Note: the PDK is modified. The flow below ran on ASAP7 with modified .lib files, in which the cells' delays, pin capacitances and power were randomly rescaled. The results are therefore not those of the original ASAP7. The other PDK files (.lef, .gds, wire RC) are unchanged.

[src/rtl/fpga_io_pkg.sv]
// Shared types and key indices for the board-side input path.
package fpga_io_pkg;

  typedef enum logic {ENTRY, HOLD} entry_state_t;

  localparam int unsigned KEY_SHIFT  = 0;
  localparam int unsigned KEY_COMMIT = 1;
  localparam int unsigned KEY_CLEAR  = 2;
  localparam int unsigned NUM_KEYS   = 3;

endpackage

[src/rtl/key_debouncer.sv]
// Two-flop synchronizer, stability counter and press-edge detector for one active-low button.
module key_debouncer #(
  parameter int unsigned DEBOUNCE_CYCLES = 500000
) (
  input  logic clk,
  input  logic rstn,
  input  logic key_n_raw,
  output logic press
);

  localparam int unsigned CntW = (DEBOUNCE_CYCLES > 1) ? $clog2(DEBOUNCE_CYCLES) : 1;

  logic            sync1_q, sync2_q;
  logic            stable_q, stable_d;
  logic            press_q, press_d;
  logic [CntW-1:0] cnt_q, cnt_d;

  always_ff @(posedge clk or negedge rstn) begin
    if (!rstn) begin
      sync1_q  <= 1'b1;
      sync2_q  <= 1'b1;
      stable_q <= 1'b1;
      cnt_q    <= '0;
      press_q  <= 1'b0;
    end else begin
      sync1_q  <= key_n_raw;
      sync2_q  <= sync1_q;
      stable_q <= stable_d;
      cnt_q    <= cnt_d;
      press_q  <= press_d;
    end
  end

  // Any sample that agrees with the stable state restarts the stability window.
  always_comb begin
    stable_d = stable_q;
    cnt_d    = '0;
    if (sync2_q != stable_q) begin
      if (cnt_q == CntW'(DEBOUNCE_CYCLES - 1)) begin
        stable_d = sync2_q;
      end else begin
        cnt_d = cnt_q + CntW'(1);
      end
    end
    press_d = stable_q & ~stable_d;
  end

  assign press = press_q;

endmodule

[src/rtl/hex_keypad_input.sv]
// Debounced hex-word entry from slide switches, committed to the core through a valid/ack register.
// Optional INPUT_OVERRUN_EN: a commit while the previous word is unread overwrites it and sets overrun.
module hex_keypad_input
  import fpga_io_pkg::*;
#(
  parameter int unsigned REG_WIDTH       = 32,
  parameter int unsigned DEBOUNCE_CYCLES = 500000,
  parameter int unsigned SW_WIDTH        = 10
) (
  input  logic                               clk,
  input  logic                               rstn,
  input  logic [2:0]                         key_n,
  input  logic [SW_WIDTH-1:0]                sw,
  input  logic                               in_ack,
  output logic [REG_WIDTH-1:0]               in_data,
  output logic                               in_valid,
  output logic [11:0]                        entry_disp,
  output logic [$clog2(REG_WIDTH/4+1)-1:0]   digit_cnt,
  output logic                               overrun
);

  localparam int unsigned Digits = REG_WIDTH / 4;
  localparam int unsigned DigitW = $clog2(REG_WIDTH / 4 + 1);

  logic [NUM_KEYS-1:0]  press;
  logic [3:0]           sw_meta_q, sw_sync_q;
  logic                 unused_sw;
  entry_state_t         state_q, state_d;
  logic [REG_WIDTH-1:0] accum_q, accum_d;
  logic [REG_WIDTH-1:0] in_data_q, in_data_d;
  logic                 in_valid_q, in_valid_d;
  logic [DigitW-1:0]    cnt_q, cnt_d;
  logic                 press_shift, press_commit, press_clear, commit_take;

  for (genvar k = 0; k < NUM_KEYS; k++) begin : g_key
    key_debouncer #(
      .DEBOUNCE_CYCLES(DEBOUNCE_CYCLES)
    ) u_key_debouncer (
      .clk       (clk),
      .rstn      (rstn),
      .key_n_raw (key_n[k]),
      .press     (press[k])
    );
  end

  assign unused_sw    = ^sw[SW_WIDTH-1:4];
  assign press_shift  = press[KEY_SHIFT];
  assign press_commit = press[KEY_COMMIT];
  assign press_clear  = press[KEY_CLEAR];

`ifdef INPUT_OVERRUN_EN
  assign commit_take = press_commit;
`else
  // An unread word is protected; the entry stays in the accumulator.
  assign commit_take = press_commit && ((state_q == ENTRY) || in_ack);
`endif

  always_ff @(posedge clk or negedge rstn) begin
    if (!rstn) begin
      sw_meta_q  <= '0;
      sw_sync_q  <= '0;
      state_q    <= ENTRY;
      accum_q    <= '0;
      in_data_q  <= '0;
      in_valid_q <= 1'b0;
      cnt_q      <= '0;
    end else begin
      sw_meta_q  <= sw[3:0];
      sw_sync_q  <= sw_meta_q;
      state_q    <= state_d;
      accum_q    <= accum_d;
      in_data_q  <= in_data_d;
      in_valid_q <= in_valid_d;
      cnt_q      <= cnt_d;
    end
  end

  always_comb begin
    state_d   = state_q;
    accum_d   = accum_q;
    in_data_d = in_data_q;
    cnt_d     = cnt_q;
    if ((state_q == HOLD) && in_ack) begin
      state_d = ENTRY;
    end
    if (press_clear) begin
      accum_d = '0;
      cnt_d   = '0;
    end else if (press_commit) begin
      if (commit_take) begin
        in_data_d = accum_q;
        accum_d   = '0;
        cnt_d     = '0;
        state_d   = HOLD;
      end
    end else if (press_shift) begin
      accum_d = {accum_q[REG_WIDTH-5:0], sw_sync_q};
      if (cnt_q != DigitW'(Digits)) begin
        cnt_d = cnt_q + DigitW'(1);
      end
    end
    in_valid_d = (state_d == HOLD);
  end

`ifdef INPUT_OVERRUN_EN
  logic overrun_q, overrun_d;

  always_ff @(posedge clk or negedge rstn) begin
    if (!rstn) begin
      overrun_q <= 1'b0;
    end else begin
      overrun_q <= overrun_d;
    end
  end

  always_comb begin
    overrun_d = overrun_q;
    if ((state_q == HOLD) && in_ack) begin
      overrun_d = 1'b0;
    end else if ((state_q == HOLD) && press_commit && !press_clear) begin
      overrun_d = 1'b1;
    end
  end

  assign overrun = overrun_q;
`else
  assign overrun = 1'b0;
`endif

  assign in_data    = in_data_q;
  assign in_valid   = in_valid_q;
  assign entry_disp = accum_q[11:0];
  assign digit_cnt  = cnt_q;

endmodule

[config.mk]
export PLATFORM = asap7
export DESIGN_NAME = hex_keypad_input
export DESIGN_NICKNAME = d
export VERILOG_FILES = /design/src/rtl/fpga_io_pkg.sv /design/src/rtl/key_debouncer.sv /design/src/rtl/hex_keypad_input.sv
export SDC_FILE = /design/constraint.sdc
export NUM_CORES = 1
export LEC_CHECK = 0
export BUFFER_PORTS_ARGS = -buffer_cell BUFx2_ASAP7_75t_R
export CORE_UTILIZATION = 45
export CORNER = TC
export CTS_CLUSTER_SIZE = 24
export DETAILED_ROUTE_END_ITERATION = 7
export GPL_ROUTABILITY_DRIVEN = 0
export GPL_TIMING_DRIVEN = 0
export PLACE_DENSITY = 0.64
export RECOVER_POWER = 50
export REMOVE_ABC_BUFFERS = 1
export SKIP_LAST_GASP = 1
export SLEW_MARGIN = 15
export SYNTH_ARGS = -nofsm -noshare
export SYNTH_HDL_FRONTEND = slang
export SYNTH_SLANG_ARGS = --single-unit
export TC_NLDM_LIB_FILES = /design/modified/asap7sc7p5t_AO_RVT_TT_nldm_211120.lib /design/modified/asap7sc7p5t_INVBUF_RVT_TT_nldm_220122.lib /design/modified/asap7sc7p5t_OA_RVT_TT_nldm_211120.lib /design/modified/asap7sc7p5t_SIMPLE_RVT_TT_nldm_211120.lib /design/modified/asap7sc7p5t_SEQ_RVT_TT_nldm_220123.lib
[constraint.sdc]
# times in ps, capacitances in fF
create_clock -name clk -period 770 [get_ports clk]
set_clock_uncertainty 15 [all_clocks]
set_input_delay 38.5 -clock clk [delete_from_list [all_inputs] [get_ports clk]]
set_output_delay 38.5 -clock clk [all_outputs]
set_load 0.5 [all_outputs]
[asap7_excerpts/config.mk]
# From asap7/config.mk (excerpt)
# The design's config.mk overrides what is set with ?=.
export DONT_USE_CELLS          = *x1p*_ASAP7* *xp*_ASAP7*
export DONT_USE_CELLS          += SDF* ICG*
export PLACE_DENSITY ?= 0.60
export MIN_ROUTING_LAYER       ?= M2
export MIN_CLK_ROUTING_LAYER   ?= M4
export MAX_ROUTING_LAYER       ?= M7
[asap7_excerpts/tech.lef]
# From asap7/lef/asap7_tech_1x_201209.lef (excerpt)
LAYER M2
  TYPE ROUTING ;
  DIRECTION HORIZONTAL ;
  WIDTH 0.018 ;
  PITCH 0.045 0.036 ;
END M2
LAYER M3
  TYPE ROUTING ;
  DIRECTION VERTICAL ;
  PITCH 0.036 ;
  WIDTH 0.018 ;
END M3
LAYER M4
  TYPE ROUTING ;
  DIRECTION HORIZONTAL ;
  PITCH 0.048 ;
  WIDTH 0.024 ;
END M4
LAYER M5
  TYPE ROUTING ;
  DIRECTION VERTICAL ;
  PITCH 0.048 ;
  WIDTH 0.024 ;
END M5
LAYER M6
  TYPE ROUTING ;
  DIRECTION HORIZONTAL ;
  PITCH 0.064 ;
  WIDTH 0.032 ;
END M6
LAYER M7
  TYPE ROUTING ;
  DIRECTION VERTICAL ;
  PITCH 0.064 ;
  WIDTH 0.032 ;
  TYPE ROUTING ;
  DIRECTION VERTICAL ;
END M7
# From asap7/lef/asap7sc7p5t_28_R_1x_220121a.lef (excerpt)
SITE asap7sc7p5t
  CLASS CORE ;
  SIZE 0.054 BY 0.270 ;
END asap7sc7p5t
[asap7_excerpts/setRC.tcl]
# From asap7/setRC.tcl (excerpt)
# kohm/um and fF/um, for estimates until the routed wires are extracted.
set_layer_rc -layer M2 -resistance 4.62311E-02 -capacitance 1.84542E-01
set_layer_rc -layer M3 -resistance 3.63251E-02 -capacitance 1.53955E-01
set_layer_rc -layer M4 -resistance 2.03083E-02 -capacitance 1.89434E-01
set_layer_rc -layer M5 -resistance 1.93005E-02 -capacitance 1.71593E-01
set_layer_rc -layer M6 -resistance 1.18619E-02 -capacitance 1.76146E-01
set_layer_rc -layer M7 -resistance 1.25311E-02 -capacitance 1.47030E-01
set_wire_rc -signal -resistance 3.23151E-02 -capacitance 1.73323E-01
set_wire_rc -clock -resistance 5.13971E-02 -capacitance 1.44549E-01
[asap7_excerpts/modified/cells.lib]
/* Modified .lib (not the original ASAP7 values) */
/* An excerpt, not the whole library; the values are the modified ones that the flow read. Cells:
   for some kinds of gate, the type with the most total area after synthesis of run 1. Some cells of
   the worst setup path after layout of run 1 are included. Delay tables are given for some arcs of
   that path, cut to the rows and columns near its slews and loads. Of an arc's conditions, only
   those that set its delay on the path are kept. Further tables are examples, with their first few
   index points only. Units and nominal conditions, the same in each file, are given once.
   Everything else is left out. */
/* /design/modified/asap7sc7p5t_AO_RVT_TT_nldm_211120.lib (modified) */
library (asap7sc7p5t_AO_RVT_TT_nldm_211120) {
  delay_model : table_lookup;
  capacitive_load_unit (1,ff);
  leakage_power_unit : "1pW";
  time_unit : "1ps";
  voltage_unit : "1V";
  input_threshold_pct_fall : 50;
  input_threshold_pct_rise : 50;
  nom_voltage : 0.7;
  output_threshold_pct_fall : 50;
  output_threshold_pct_rise : 50;
  slew_lower_threshold_pct_fall : 10;
  slew_lower_threshold_pct_rise : 10;
  slew_upper_threshold_pct_fall : 90;
  slew_upper_threshold_pct_rise : 90;
  lu_table_template (delay_template_7x7_x1) {
    variable_1 : input_net_transition;
    variable_2 : total_output_net_capacitance;
  }
  cell (AO31x2_ASAP7_75t_R) {
    area : 0.23328;
    leakage_power () {
      value : 275.332;
    }
    pin (Y) {
      direction : output;
      function : "(A1 * A2 * A3) + (B)";
      timing () {
        related_pin : "A1";
        timing_sense : positive_unate;
        timing_type : combinational;
        cell_rise (delay_template_7x7_x1) {
          index_1 ("5, 10, 20");
          index_2 ("1.44, 2.88");
          values ( \
            "22.8389, 26.9141", \
            "24.3339, 28.4007", \
            "27.6612, 31.7236" \
          );
        }
      }
    }
    pin (A1) {
      direction : input;
      capacitance : 0.963577;
    }
    pin (A2) {
      direction : input;
      capacitance : 0.896918;
    }
    pin (A3) {
      direction : input;
      capacitance : 0.887966;
    }
    pin (B) {
      direction : input;
      capacitance : 0.793244;
    }
  }
}
/* /design/modified/asap7sc7p5t_INVBUF_RVT_TT_nldm_220122.lib (modified) */
library (asap7sc7p5t_INVBUF_RVT_TT_nldm_211120) {
  lu_table_template (delay_template_7x7_x1) {
    variable_1 : input_net_transition;
    variable_2 : total_output_net_capacitance;
  }
  power_lut_template (power_template_7x7_x1) {
    variable_1 : input_transition_time;
    variable_2 : total_output_net_capacitance;
  }
  cell (BUFx2_ASAP7_75t_R) {
    area : 0.0729;
    leakage_power () {
      value : 132.333;
    }
    pin (Y) {
      direction : output;
      function : "A";
      timing () {
        related_pin : "A";
        timing_sense : positive_unate;
        timing_type : combinational;
        cell_rise (delay_template_7x7_x1) {
          index_1 ("5, 10");
          index_2 ("1.44, 2.88, 5.76");
          values ( \
            "13.1971, 15.7809, 20.437", \
            "14.5824, 17.1119, 21.8533" \
          );
        }
      }
      internal_power () {
        related_pin : "A";
        rise_power (power_template_7x7_x1) {
          index_1 ("5, 10, 20");
          index_2 ("1.44, 2.88, 5.76");
          values ( \
            "0.123393, 0.129294, 0.134622", \
            "0.120805, 0.126216, 0.13225", \
            "0.115418, 0.118872, 0.122747" \
          );
        }
      }
    }
    pin (A) {
      direction : input;
      capacitance : 0.480851;
    }
  }
  cell (INVx1_ASAP7_75t_R) {
    area : 0.04374;
    leakage_power () {
      value : 34.2764;
    }
    pin (Y) {
      direction : output;
      function : "!A";
      timing () {
        related_pin : "A";
        timing_sense : negative_unate;
        timing_type : combinational;
        cell_rise (delay_template_7x7_x1) {
          index_1 ("5, 10");
          index_2 ("0.72, 1.44, 2.88");
          values ( \
            "8.35765, 11.9079, 18.8464", \
            "10.5262, 14.0552, 20.9486" \
          );
        }
      }
    }
    pin (A) {
      direction : input;
      capacitance : 0.471145;
    }
  }
}
/* /design/modified/asap7sc7p5t_OA_RVT_TT_nldm_211120.lib (modified) */
library (asap7sc7p5t_OA_RVT_TT_nldm_211120) {
  lu_table_template (delay_template_7x7_x1) {
    variable_1 : input_net_transition;
    variable_2 : total_output_net_capacitance;
  }
  power_lut_template (power_template_7x7_x1) {
    variable_1 : input_transition_time;
    variable_2 : total_output_net_capacitance;
  }
  cell (OA211x2_ASAP7_75t_R) {
    area : 0.11664;
    pin (Y) {
      direction : output;
      function : "(A1 * B * C) + (A2 * B * C)";
      timing () {
        related_pin : "C";
        timing_sense : positive_unate;
        timing_type : combinational;
        when : "(A1 * A2 * B)";
        cell_fall (delay_template_7x7_x1) {
          index_1 ("20, 40, 80");
          index_2 ("1.44, 2.88, 5.76");
          values ( \
            "58.5246, 64.1876, 73.0977", \
            "69.1859, 74.8405, 83.8053", \
            "89.0869, 94.8336, 103.814" \
          );
        }
      }
    }
    pin (A1) {
      direction : input;
      capacitance : 0.361188;
    }
    pin (A2) {
      direction : input;
      capacitance : 0.382512;
    }
    pin (B) {
      direction : input;
      capacitance : 0.291421;
    }
    pin (C) {
      direction : input;
      capacitance : 0.299296;
    }
  }
  cell (OA21x2_ASAP7_75t_R) {
    area : 0.10206;
    pin (Y) {
      direction : output;
      function : "(A1 * B) + (A2 * B)";
      timing () {
        related_pin : "A2";
        timing_sense : positive_unate;
        timing_type : combinational;
        cell_fall (delay_template_7x7_x1) {
          index_1 ("20, 40");
          index_2 ("2.88, 5.76");
          values ( \
            "44.1, 52.0793", \
            "52.4936, 60.5067" \
          );
        }
      }
    }
    pin (A1) {
      direction : input;
      capacitance : 0.410466;
    }
    pin (A2) {
      direction : input;
      capacitance : 0.432819;
    }
    pin (B) {
      direction : input;
      capacitance : 0.423764;
    }
  }
  cell (OAI21x1_ASAP7_75t_R) {
    area : 0.11664;
    leakage_power () {
      value : 93.857;
    }
    pin (Y) {
      direction : output;
      function : "(!A1 * !A2) + (!B)";
      internal_power () {
        related_pin : "B";
        when : "(!A1 * A2)";
        rise_power (power_template_7x7_x1) {
          index_1 ("5, 10, 20");
          index_2 ("0.72, 1.44");
          values ( \
            "0.295814, 0.298991", \
            "0.287197, 0.292952", \
            "0.283453, 0.285135" \
          );
        }
      }
    }
    pin (A1) {
      direction : input;
      capacitance : 0.823176;
    }
    pin (A2) {
      direction : input;
      capacitance : 0.704848;
    }
    pin (B) {
      direction : input;
      capacitance : 0.925511;
    }
  }
}
/* /design/modified/asap7sc7p5t_SIMPLE_RVT_TT_nldm_211120.lib (modified) */
library (asap7sc7p5t_SIMPLE_RVT_TT_nldm_211120) {
  lu_table_template (delay_template_7x7_x1) {
    variable_1 : input_net_transition;
    variable_2 : total_output_net_capacitance;
  }
  cell (AND3x1_ASAP7_75t_R) {
    area : 0.08748;
    leakage_power () {
      value : 92.6992;
    }
    pin (Y) {
      direction : output;
      function : "(A * B * C)";
      timing () {
        related_pin : "A";
        timing_sense : positive_unate;
        timing_type : combinational;
        cell_rise (delay_template_7x7_x1) {
          index_1 ("5, 10, 20");
          index_2 ("0.72, 1.44, 2.88");
          values ( \
            "25.6267, 30.0522, 37.6204", \
            "27.1428, 31.6236, 39.1049", \
            "30.4962, 34.8481, 42.4031" \
          );
        }
      }
    }
    pin (A) {
      direction : input;
      capacitance : 0.566165;
    }
    pin (B) {
      direction : input;
      capacitance : 0.530894;
    }
    pin (C) {
      direction : input;
      capacitance : 0.530198;
    }
  }
  cell (NAND2x1_ASAP7_75t_R) {
    area : 0.08748;
    leakage_power () {
      value : 89.4108;
    }
    pin (Y) {
      direction : output;
      function : "(!A) + (!B)";
      timing () {
        related_pin : "A";
        timing_sense : negative_unate;
        timing_type : combinational;
        cell_rise (delay_template_7x7_x1) {
          index_1 ("5, 10");
          index_2 ("0.72, 1.44");
          values ( \
            "7.57528, 9.73915", \
            "8.82752, 11.0624" \
          );
        }
      }
    }
    pin (A) {
      direction : input;
      capacitance : 0.831754;
    }
    pin (B) {
      direction : input;
      capacitance : 0.831878;
    }
  }
  cell (NOR2x1_ASAP7_75t_R) {
    area : 0.08748;
    leakage_power () {
      value : 82.8834;
    }
    pin (Y) {
      direction : output;
      function : "(!A * !B)";
      timing () {
        related_pin : "A";
        timing_sense : negative_unate;
        timing_type : combinational;
        cell_rise (delay_template_7x7_x1) {
          index_1 ("5, 10");
          index_2 ("0.72, 1.44");
          values ( \
            "12.4398, 16.2004", \
            "14.4552, 18.2454" \
          );
        }
      }
    }
    pin (A) {
      direction : input;
      capacitance : 1.1015;
    }
    pin (B) {
      direction : input;
      capacitance : 1.1189;
    }
  }
  cell (OR3x1_ASAP7_75t_R) {
    area : 0.08748;
    leakage_power () {
      value : 90.8836;
    }
    pin (Y) {
      direction : output;
      function : "(A) + (B) + (C)";
    }
    pin (A) {
      direction : input;
      capacitance : 0.573764;
    }
    pin (B) {
      direction : input;
      capacitance : 0.53647;
    }
    pin (C) {
      direction : input;
      capacitance : 0.536748;
    }
  }
  cell (OR5x1_ASAP7_75t_R) {
    area : 0.11664;
    pin (Y) {
      direction : output;
      function : "(A) + (B) + (C) + (D) + (E)";
      timing () {
        related_pin : "C";
        timing_sense : positive_unate;
        timing_type : combinational;
        cell_fall (delay_template_7x7_x1) {
          index_1 ("40, 80, 160");
          index_2 ("0.72, 1.44, 2.88");
          values ( \
            "51.5231, 56.221, 63.6938", \
            "58.0931, 62.9365, 70.635", \
            "67.8412, 72.8993, 80.8073" \
          );
        }
      }
      timing () {
        related_pin : "E";
        timing_sense : positive_unate;
        timing_type : combinational;
        cell_fall (delay_template_7x7_x1) {
          index_1 ("20, 40");
          index_2 ("2.88, 5.76, 11.52");
          values ( \
            "62.0274, 74.2425, 95.3897", \
            "65.3584, 77.572, 98.7111" \
          );
        }
      }
    }
    pin (A) {
      direction : input;
      capacitance : 0.501161;
    }
    pin (B) {
      direction : input;
      capacitance : 0.455577;
    }
    pin (C) {
      direction : input;
      capacitance : 0.453966;
    }
    pin (D) {
      direction : input;
      capacitance : 0.454577;
    }
    pin (E) {
      direction : input;
      capacitance : 0.490766;
    }
  }
  cell (TIEHIx1_ASAP7_75t_R) {
    area : 0.04374;
    leakage_power () {
      value : 1.13988;
    }
    pin (H) {
      direction : output;
      function : "1";
    }
  }
  cell (XOR2x2_ASAP7_75t_R) {
    area : 0.16038;
    leakage_power () {
      value : 148.363;
    }
    pin (Y) {
      direction : output;
      function : "(A * !B) + (!A * B)";
      timing () {
        related_pin : "A";
        timing_sense : positive_unate;
        timing_type : combinational;
        when : "!B";
        cell_rise (delay_template_7x7_x1) {
          index_1 ("5, 10, 20");
          index_2 ("1.44, 2.88");
          values ( \
            "24.8611, 29.0774", \
            "26.163, 30.3765", \
            "28.5771, 32.7709" \
          );
        }
      }
    }
    pin (A) {
      direction : input;
      capacitance : 0.727461;
    }
    pin (B) {
      direction : input;
      capacitance : 0.767904;
    }
  }
}
/* /design/modified/asap7sc7p5t_SEQ_RVT_TT_nldm_220123.lib (modified) */
library (asap7sc7p5t_SEQ_RVT_TT_nldm_220123) {
  lu_table_template (delay_template_7x7) {
    variable_1 : input_net_transition;
    variable_2 : total_output_net_capacitance;
  }
  power_lut_template (passive_power_template_7x1) {
    variable_1 : input_transition_time;
  }
  cell (DFFASRHQNx1_ASAP7_75t_R) {
    area : 0.37908;
    leakage_power () {
      value : 277.013;
    }
    pin (QN) {
      direction : output;
      function : "IQN";
      timing () {
        related_pin : "CLK";
        timing_sense : non_unate;
        timing_type : rising_edge;
        cell_fall (delay_template_7x7) {
          index_1 ("5, 10");
          index_2 ("2.88, 5.76");
          values ( \
            "52.4286, 62.9033", \
            "53.7774, 64.2521" \
          );
        }
      }
    }
    pin (CLK) {
      direction : input;
      capacitance : 0.328658;
      internal_power () {
        when : "(!D * !RESETN * !SETN * !QN)";
        rise_power (passive_power_template_7x1) {
          index_1 ("5, 10");
          values ( \
            "0.18691, 0.184876" \
          );
        }
      }
    }
    pin (D) {
      direction : input;
      capacitance : 0.398792;
    }
    pin (RESETN) {
      direction : input;
      capacitance : 0.525251;
    }
    pin (SETN) {
      direction : input;
      capacitance : 0.766409;
    }
    ff (IQN,IQNN) {
      clear : "!SETN";
      clocked_on : "CLK";
      next_state : "!D";
      preset : "!RESETN";
    }
  }
}
The following results are with the modified .lib, not the original.
# Use of the excerpt's cells after synthesis of run 1
# synth_cells_by_type
lib_cell,n,total_area_um2
DFFASRHQNx1,146,55.346
OAI21x1,53,6.182
BUFx2,82,5.978
OR3x1,66,5.774
NAND2x1,57,4.986
OA21x2,43,4.389
INVx1,89,3.893
AND3x1,37,3.237
AO31x2,7,1.633
XOR2x2,7,1.123
OA211x2,9,1.050
OR5x1,9,1.050
NOR2x1,9,0.787
TIEHIx1,1,0.044
types not in the excerpt (16),73,8.019
total,688,103.489

# Slew, load and delay along the final worst setup path of run 1
# With extracted wires. A load is pins plus wire; the timer also models wire resistance, so a delay can differ from the table's value at that load.
# layout_launch
kind,flip-flop to flip-flop
launch_clock_arrival_ps,57.6
# layout_arcs
lib_cell,pins,edges,wire_delay_in_ps,input_transition_ps,fanout,load_fF,arc_delay_ps
DFFASRHQNx1,CLK->QN,rise->fall,0.0,9.8,5,3.49,55.7
OR5x1,E->Y,fall->fall,0.5,33.8,10,7.75,83.1
OR5x1,C->Y,fall->fall,1.7,69.2,3,2.50,66.6
OA21x2,A2->Y,fall->fall,0.3,31.4,8,5.09,54.8
OA211x2,C->Y,fall->fall,0.5,34.2,1,0.72,63.3
# layout_capture
arrival_time_ps,384.0
t_required_ps,809.6
slack_ps,425.6

The following results are with the modified .lib, not the original.
==> results.yml, run 1 <==
layout:
  syn2layout_area_growth_pct: 15.05
  nNetsFinal: 880
  layout_common_cells: "146 x DFFASRHQNx1, 146 x TIEHIx1, 91 x BUFx2"
  fill_cells: 1145
  drive_gt1_frac: 0.2551
  diodes: 0
  fin_util: 0.5303
pwr:
  powerDensity_nw_per_um2: 2193
  p_leak_nw: 78.92
  finalPower_mw: 0.2610
  vdd_ir_drop_max_mv: 0.8510
setup_path:
  worstSetupPathType: "reg2reg"
  cp_top_family: "simple AND/OR/NAND/NOR gates"
  worstPathArrival_ps: 384
  critical_path.endpoint_type: "flop"
  cp_num_buf_inv: 0
  crit_chain: "OR5x1 > OR5x1 > OA21x2 > OA211x2"
  path_max_fanout: 10
  cpMostUsedCell: "OR5x1"
  worstPathRequired_ps: 810
  worst_path_max_delay_cell: "OR5x1"
  max_stage_delay_ps: 83
  worstSetupStartpointType: "flop"
die:
  die_w_um: 17.16
  die_area_um2: 294.6
  start_util: 0.4609
  core_um2: 224.5
  ioPinCount: 66
  num_rows: 55
  die-height_um: 17.16
route:
  finalWirelength_um: 1692
  first_pass_iters: 3
  post_drt_wl_per_cell_um: 1.720
  route.detailed.drc: 0
  viasPerCell: 6.604
  dr.first_iter.drc_count: 192
  m4WireLength_um: 126
  ant_nets: 0
  vias: 6498
  route.m3.wl_um: 859
  wl_m2_um: 669
synth:
  synth-simple-area-share: 0.2043
  synthXorXnorAreaFrac: 0.01705
  synth_area_um2: 103.5
  synth_comb_area_leader: "simple AND/OR/NAND/NOR gates"
  synthFlopType: "DFFASRHQNx1"
  async_flop_share: 1.000
  ys_warn_count: 1
  synth_compound_area_frac: 0.1445
  yosysSeqAreaShare: 0.5348
  syn_avg_cell_area_um2: 0.1504
  synth_seq_cells: 146
  syn_inst: 688
  synthAdderAreaFrac: 0
  synth.distinct_cells: 30
timing:
  finalCritPeriodShare: 0.4473
  relSlewSlack: 0.3554
  finalHoldViolations: 0
  setup_viol: 0
  period_needed_ps: 344.4
  fmax_mhz: 2903
  slew_violations: 0
  worstMarginPinSlew_ps: 206.3
  tns_ps: 0
  whs_ps: 4.260
  rsz0062_at_grt: "no"
clock_network:
  clock-root-buffer: "BUFx4"
  post_cts.repair.setup_buffers: 0
  clk_pin_slew_ps: 10
  cts_buffers: 17
  cts.sinks: 146
  cts_tree: "built"
  cts.htree.levels: 4
  clk_latency_ps: 62
  clockBufferDepth: 2
placed_design:
  portBuffers: 58
  hpwl_um: 1171
global_routing:
  grt_pass1_vias: 5902
  overflow: 0
  grt_max_degree: 62
  grt_pass1_wl_um: 2814
  grt_usage: 0.07110
outcome:
  run_status: "finished clean"
run:
  max_cap_violations: 0
worst_hold_path:
  holdCritPathClass: "in2reg"
layout make-up:
type                    instances  area (µm²)  share of cell area
multi-input cells             366       37.88              0.3181
well taps                     110       3.208             0.02694
clock inverters                10      0.7582            0.006368
clock buffers                  19       3.601             0.03025
tie cells                     147       6.430             0.05400
inverters                      89       3.893             0.03270
repair buffers                 97       7.946             0.06674
flip-flops and latches        146       55.35              0.4649
worst reg2reg max path, stage by stage, from the launching register on:
cell	delay, ps
DFFASRHQNx1	56
OR5x1	84
OR5x1	68
OA21x2	55
OA211x2	64
cell usage after synthesis, types with 9 or more instances:
cell / n / share of area
AND2x2: 11 / 0.0093
AND3x1: 37 / 0.031
OR2x2: 10 / 0.0085
OA211x2: 9 / 0.010
OR4x1: 18 / 0.018
BUFx2: 82 / 0.058
DFFASRHQNx1: 146 / 0.53
OR5x1: 9 / 0.010
OR3x1: 66 / 0.056
NAND2x1: 57 / 0.048
NOR2x1: 9 / 0.0076
OA21x2: 43 / 0.042
INVx1: 89 / 0.038
OAI21x1: 53 / 0.060
layer usage:
layer  global-route usage  vias up  part of all wire
M6                      0        0                 0
M1                      -     2435                 -
M7                      0        -                 0
M3                 0.1388      300              0.51
M5                0.01872        0             0.021
M4                0.02230       45             0.074
M2                 0.1698     3718              0.40
state kept, by name, indices dropped and copies added (netlist names):
name                            flops
g_key.u_key_debouncer.press         3
in_data                            32
sw_sync_q                           4
g_key.u_key_debouncer.cnt_q        57
g_key.u_key_debouncer.sync1_q       3
g_key.u_key_debouncer.sync2_q       3
digit_cnt                           4
accum_q                            32
sw_meta_q                           4
in_valid                            1
g_key.u_key_debouncer.stable_q      3
kinds of logic (layout without fill, tap and decap cells):
kind of cell	after synthesis	after routing
AO/OA/AOI/OAI	125	125
XOR/XNOR	11	11
buffers and inverters	174	215
flip-flops	146	146
other	2	147
AND/OR/NAND/NOR	230	230
report_power, final:
part | total (mW) | internal [mW] | switching (mW)
clock network | 0.141 | 0.0723 | 0.0688
logic | 0.0144 | 0.00434 | 0.0100
registers | 0.105 | 0.104 | 0.00185
repair_timing:
item | in CTS | in global routing
gates resized for setup | 0 | 0
endpoints found under the hold margin | 43 | 4
hold buffers | 27 | 4
per-stage QoR:
| stage | std cells | setup WS (ps) | cell area [µm²] |
|---|---|---|---|
| after global routing | 984 | 413.0 | 119.1 |
| after CTS | 980 | 424.2 | 119.3 |
| after detailed placement | 924 | 425.8 | 113.0 |
| final | 984 | 425.6 | 119.1 |
| after floorplan | 748 | 439.2 | 103.5 |
| after global placement | 916 | 395.7 | 111.0 |
worst paths after layout:
check,slack [ps],cells past startpoint,endpoint,startpoint
min in group asynchronous,24,5,in_data[30],rstn
worst min-delay path,4,4,sw_meta_q[2],sw[2]
max in group asynchronous,617,5,g_key[0].u_key_debouncer.sync1_q,rstn
worst min register to register,22,1,sw_sync_q[1],sw_meta_q[1]
worst max-delay path,426,4,g_key[2].u_key_debouncer.cnt_q[13],g_key[2].u_key_debouncer.cnt_q[0]
worst max register to register,426,4,g_key[2].u_key_debouncer.cnt_q[13],g_key[2].u_key_debouncer.cnt_q[0]
Note: power is estimated with default switching activity, not from simulation.
==> inputs of run 2 (changes only) <==
Settings changed: ABC_AREA set to 1, PLACE_DENSITY 0.64 to 0.66.
Clock period 770 ps to 290 ps, I/O delays scaled along.
The following results are with the modified .lib, not the original.
==> run 2 against run 1 <==
  * Utilization is 0.90 points higher
  * Worst hold slack worse by 1.7 ps
  * Cell count is 30% higher
  * Design area is 19% higher
  * Clock power grew to 3.1 times the previous value
  * Combinational power grew to 3.2 times the previous value
  * Largest cell class unchanged
  * Highest routed layer unchanged
==> results.yml, run 2 <==
clock_network:
  cts_tree: "built"
  clk_pin_slew_ps: 11
  clock-root-buffer: "BUFx4"
  clk_latency_ps: 61
  clockBufferDepth: 2
  cts_buffers: 17
  cts.htree.levels: 4
  cts.sinks: 146
worst_hold_path:
  holdCritPathClass: "in2reg"
  holdCritStartpoint: "in_ack"
  hold_path_depth: 6
  hold_path_end: "in_valid"
pwr:
  p_leak_nw: 95.97
  vdd_ir_drop_max_mv: 2.663
  finalPower_mw: 0.7376
  powerDensity_nw_per_um2: 5195
synth:
  syn_inst: 902
  yosysMostFrequentCell: "NAND2x1"
  yosys-top-cells-count: "206 x NAND2x1, 174 x INVx1, 146 x DFFASRHQNx1"
  synth_top_area_share: 0.4624
  yosysSeqAreaShare: 0.4624
  syn_avg_cell_area_um2: 0.1327
  yosysTopAreaCell: "DFFASRHQNx1"
  synthFlopType: "DFFASRHQNx1"
  synth.distinct_cells: 30
  ys_warn_count: 1
  synthTopCellsByArea: "DFFASRHQNx1 46%, NAND2x1 15%, NAND3x1 7.4%"
  synth_area_um2: 119.7
  async_flop_share: 1.000
  synth_seq_cells: 146
timing:
  relSlewSlack: 0.4610
  worstMarginPinSlew_ps: 172.5
  setup_viol: 0
  rsz0062_at_grt: "no"
  fmax_mhz: 3662
  slew_violations: 0
  whs_ps: 2.513
  finalHoldViolations: 0
  finalCritPeriodShare: 0.9417
  period_needed_ps: 273.1
route:
  dr.first_iter.drc_count: 148
  finalWirelength_um: 1929
  route.detailed.drc: 0
  viasPerCell: 5.734
  ant_nets: 0
  first_pass_iters: 4
  vias: 7328
  post_drt_wl_per_cell_um: 1.509
setup_path:
  critical_path.endpoint_type: "flop"
  cp_top_family: "simple AND/OR/NAND/NOR gates"
  worstPathArrival_ps: 311
  r2r_setup_slack_ps: 17
  cpMostUsedCell: "NAND2x1"
  worst_path_max_delay_cell: "DFFASRHQNx1"
  crit_chain: "NAND2x1 > OR3x1 > NAND2x2 > BUFx12 > INVx1 > NAND2x1 > INVx2 > NAND2x1 > NAND2x1"
  cp_num_buf_inv: 3
  worstPathRequired_ps: 328
  worstReg2RegEnd: "digit_cnt[3]"
  max_stage_delay_ps: 61
  path_max_fanout: 17
  ff2ff_path_depth: 9
  r2r_start: "g_key[2].u_key_debouncer.press"
  worstSetupStartpointType: "flop"
  worstSetupPathType: "reg2reg"
layout:
  fill_cells: 1471
  multi_input_area_um2: 51.58
  regArea_um2: 55.35
  fin_cells: 1278
  drive_gt1_frac: 0.2245
  largest_register_ffs: 57
  nNetsFinal: 1161
  final_common_cell: "NAND2x1"
  diodes: 0
  syn2layout_area_growth_pct: 18.64
  regMostFlops: "g_key.u_key_debouncer.cnt_q"
  layout_common_cells: "206 x NAND2x1, 174 x INVx1, 146 x DFFASRHQNx1, 146 x TIEHIx1, 106 x BUFx2"
  final_cell_area_um2: 142.0
die:
  die_w_um: 18.31
  core_um2: 263.3
  num_rows: 60
  start_util: 0.4545
  die_area_um2: 335.2
  die-height_um: 18.31
  ioPinCount: 66
global_routing:
  grt_usage: 0.07166
  grt_max_degree: 65
  overflow: 0
  grt_pass1_vias: 6985
  grt_pass1_wl_um: 3214
placed_design:
  portBuffers: 58
  hpwl_um: 1321
  dpl-instance-area_um2: 132.5
  dp_cells: 1195
run:
  max_cap_violations: 0
outcome:
  run_status: "finished clean"
## run 2: changes by cell type after synthesis, moves of 30 or more
cell and delta:
NAND2x1 +149, INVx1 +85, BUFx2 -56, NAND3x1 +55, OAI21x1 -45, NOR2x1 +44
OA21x2 -43, AO21x1 +41, INVx2 +35, AND3x1 -30
## run 2: logic make-up after synthesis
family | after synthesis | synth area share
DFF | 146 | 0.4624
AOI/OAI and AO/OA | 67 | 0.05397
xor gates and xnor gates | 9 | 0.01243
and+or+nand+nor | 427 | 0.3627
buffers and inverters | 251 | 0.1078
other | 2 | 0.0007309
## run 2: final cells by class
| cell class | count | share of cell area |
|---|---|---|
| Sequential cell | 146 | 0.3898 |
| Clock inverter | 13 | 0.01622 |
| Clock buffer | 19 | 0.02680 |
| Tie cell | 147 | 0.04528 |
| Inverter | 216 | 0.07239 |
| Timing Repair Buffer | 112 | 0.06161 |
| Tap cell | 120 | 0.02464 |
| Multi-Input combinational cell | 505 | 0.3633 |
## run 2: routing by layer
layer	part of all wire	GRT usage	vias up	wire length (µm)
M7	0	0	-	0
M6	0	0	0	0
M5	0.017	0.01370	0	32
M4	0.052	0.01775	45	100
M3	0.51	0.1497	227	986
M2	0.42	0.1685	4085	809
M1	-	-	2971	-
## run 2: worst max path at each step
stage,start,to,depth (start not counted)
2_1_floorplan,g_key[2].u_key_debouncer.press,digit_cnt[2],9
3_3_place_gp,g_key[2].u_key_debouncer.press,digit_cnt[2],9
3_5_place_dp,g_key[1].u_key_debouncer.press,in_data[0],5
4_1_cts,g_key[1].u_key_debouncer.press,digit_cnt[3],10
5_1_grt,g_key[2].u_key_debouncer.press,digit_cnt[2],9
6_report,g_key[2].u_key_debouncer.press,digit_cnt[3],9
## run 2: report_power, final
group | internal (mW) | leakage [nW] | switching, mW
sequential | 0.243 | 20.3 | 0.00591
clock | 0.221 | 6.77 | 0.222
combinational | 0.0127 | 68.9 | 0.0331
## run 2: worst reg2reg max path, delay by kind of cell (launching register included)
kind / cells / stage delay (ps)
buf+inv: 3 / 68
flops: 1 / 61
simple gates: 6 / 122
## run 2: repair_timing
action	in CTS	in global routing
resized for setup	6	0
endpoints found under the setup margin	45	4
endpoints found under the hold margin	158	2
hold buffers	44	2
cloned	2	0
pin swaps	1	1
setup buffers	0	3
## run 2: stage by stage
step	util	setup TNS, ps	worst slack (ps)
after floorplan	-	-1455	-81.81
after global placement	0.4977	-4967	-149.6
after detailed placement	0.5030	-1644	-46.99
after CTS	0.5396	0	1.508
after global routing	0.5393	0	7.561
final	0.5393	0	16.92
==> inputs of run 3 (changes only) <==
==> constraint.sdc (replaced) <==
# times in ps, capacitances in fF
create_clock -name clk -period 290 [get_ports clk]
set_clock_uncertainty 15 [all_clocks]
set_input_delay 29 -clock clk [delete_from_list [all_inputs] [get_ports clk]]
set_output_delay 29 -clock clk [all_outputs]
set_load 0.5 [all_outputs]
The following results are with the modified .lib, not the original.
==> run 3 against run 2 <==
  * Largest power group unchanged
  * Register-to-register slack about the same
  * Via count decreased by 0.70%
  * Die area unchanged
  * Utilization decreased by 0.30 points
  * Non-clock buffer count decreased by 11
  * Sequential power about the same
  * Design area decreased by 0.56%
  * Flip-flop and latch count unchanged
  * Setup slack improved by 0.49 ps
  * Largest cell class unchanged
  * Critical path depth unchanged
==> results.yml, run 3 (same netlist as run 2, synthesis figures left out) <==
outcome:
  run_status: "finished clean"
clock_network:
  cts.sinks: 146
  cts_buffers: 17
  clk_latency_ps: 61
  clock-root-buffer: "BUFx4"
  cts.htree.levels: 4
  cts_tree: "built"
  clockBufferDepth: 2
  clk_pin_slew_ps: 12
layout:
  diodes: 0
  regArea_um2: 55.35
  fill_cells: 1468
  largest_register_ffs: 57
  final_cell_area_um2: 141.2
  multi_input_area_um2: 51.58
  final_common_cell: "NAND2x1"
  drive_gt1_frac: 0.2171
  fin_cells: 1267
  nNetsFinal: 1150
  syn2layout_area_growth_pct: 17.97
  regMostFlops: "g_key.u_key_debouncer.cnt_q"
  layout_common_cells: "206 x NAND2x1, 174 x INVx1, 146 x DFFASRHQNx1, 146 x TIEHIx1, 95 x BUFx2"
die:
  die-height_um: 18.31
  die_w_um: 18.31
  ioPinCount: 66
  core_um2: 263.3
  num_rows: 60
  die_area_um2: 335.2
  start_util: 0.4545
global_routing:
  grt_usage: 0.07180
  grt_pass1_vias: 6935
  overflow: 0
  grt_pass1_wl_um: 3213
  grt_max_degree: 65
placed_design:
  dpl-instance-area_um2: 132.5
  hpwl_um: 1321
  portBuffers: 58
  dp_cells: 1195
timing:
  period_needed_ps: 272.6
  rsz0062_at_grt: "no"
  relSlewSlack: 0.4571
  setup_viol: 0
  finalHoldViolations: 0
  worstMarginPinSlew_ps: 173.7
  finalCritPeriodShare: 0.9400
  tns_ps: 0
  slew_violations: 0
  fmax_mhz: 3668
setup_path:
  worstSetupStartpointType: "flop"
  worstPathArrival_ps: 310
  path_max_fanout: 17
  worstSetupPathType: "reg2reg"
  setup.worst_path.start: "g_key[2].u_key_debouncer.press"
  critical_path.endpoint_type: "flop"
  worstPathRequired_ps: 328
  r2r_start: "g_key[2].u_key_debouncer.press"
route:
  route.detailed.drc: 0
  ant_nets: 0
  first_pass_iters: 4
  vias: 7277
  dr.first_iter.drc_count: 128
  post_drt_wl_per_cell_um: 1.526
  finalWirelength_um: 1933
  viasPerCell: 5.743
worst_hold_path:
  holdCritPathClass: "in2reg"
  holdCritStartpoint: "sw[1]"
pwr:
  p_leak_nw: 95.25
  finalPower_mw: 0.7358
  vdd_ir_drop_max_mv: 2.656
  powerDensity_nw_per_um2: 5211
run:
  max_cap_violations: 0
[run 3: cell types whose count changed in the layout (fill, tap and decap cells not counted)]
cell,delta
BUFx2,-11
[run 3: worst max-delay path, stage by stage, from the launching register on]
cell	delay, ps
DFFASRHQNx1	62
NAND2x1	20
OR3x1	38
NAND2x2	23
BUFx12	29
INVx1	12
NAND2x1	20
INVx2	22
NAND2x1	13
NAND2x1	6
[run 3: final timing paths]
check / endpoint / slack (ps) / cells after the start
setup / recovery: digit_cnt[3] / 17 / 9
hold / removal: sw_meta_q[1] / 4 / 5
setup reg to reg: digit_cnt[3] / 17 / 9
hold reg to reg: g_key[2].u_key_debouncer.sync2_q / 23 / 1
max in group asynchronous: g_key[0].u_key_debouncer.stable_q / 165 / 5
min in group asynchronous: g_key[1].u_key_debouncer.cnt_q[14] / 13 / 5
[run 3: area by class of cell]
cell class,count,area share
Clock inverter,13,0.01632
Sequential cell,146,0.3920
Multi-Input combinational cell,505,0.3653
Timing Repair Buffer,101,0.05628
Clock buffer,19,0.02695
Tap cell,120,0.02478
Tie cell,147,0.04554
Inverter,216,0.07280
[run 3: through the flow]
stage	worst slack, ps	utilization	hold WS [ps]
after floorplan	-81.81	-	-6.801
final	17.41	0.5362	4.232
after detailed placement	-46.99	0.5030	17.71
after global placement	-149.6	0.4977	17.65
after CTS	1.508	0.5372	0.6588
after global routing	7.561	0.5362	1.156
[run 3: layer usage]
layer	vias up	GRT usage	wire, µm
M5	0	0.01370	34
M6	0	0	0
M3	221	0.1499	985
M2	4060	0.1687	812
M1	2949	-	-
M4	47	0.01822	101
M7	-	0	0
[run 3: report_power, final]
| group | leakage, nW | total [mW] | switching, mW | internal [mW] |
|---|---|---|---|---|
| logic | 68.2 | 0.0441 | 0.0327 | 0.0113 |
| registers | 20.3 | 0.249 | 0.00592 | 0.243 |
| clock network | 6.77 | 0.443 | 0.222 | 0.221 |
| total | 95.2 | 0.736 | 0.261 | 0.475 |
[run 3: timing repair]
item,in CTS,in global routing
gates resized for setup,6,0
cloned,2,0
pin swaps,1,1
setup buffers,0,3
endpoints found under the hold margin,118,0
endpoints found under the setup margin,45,4
hold buffers,35,0
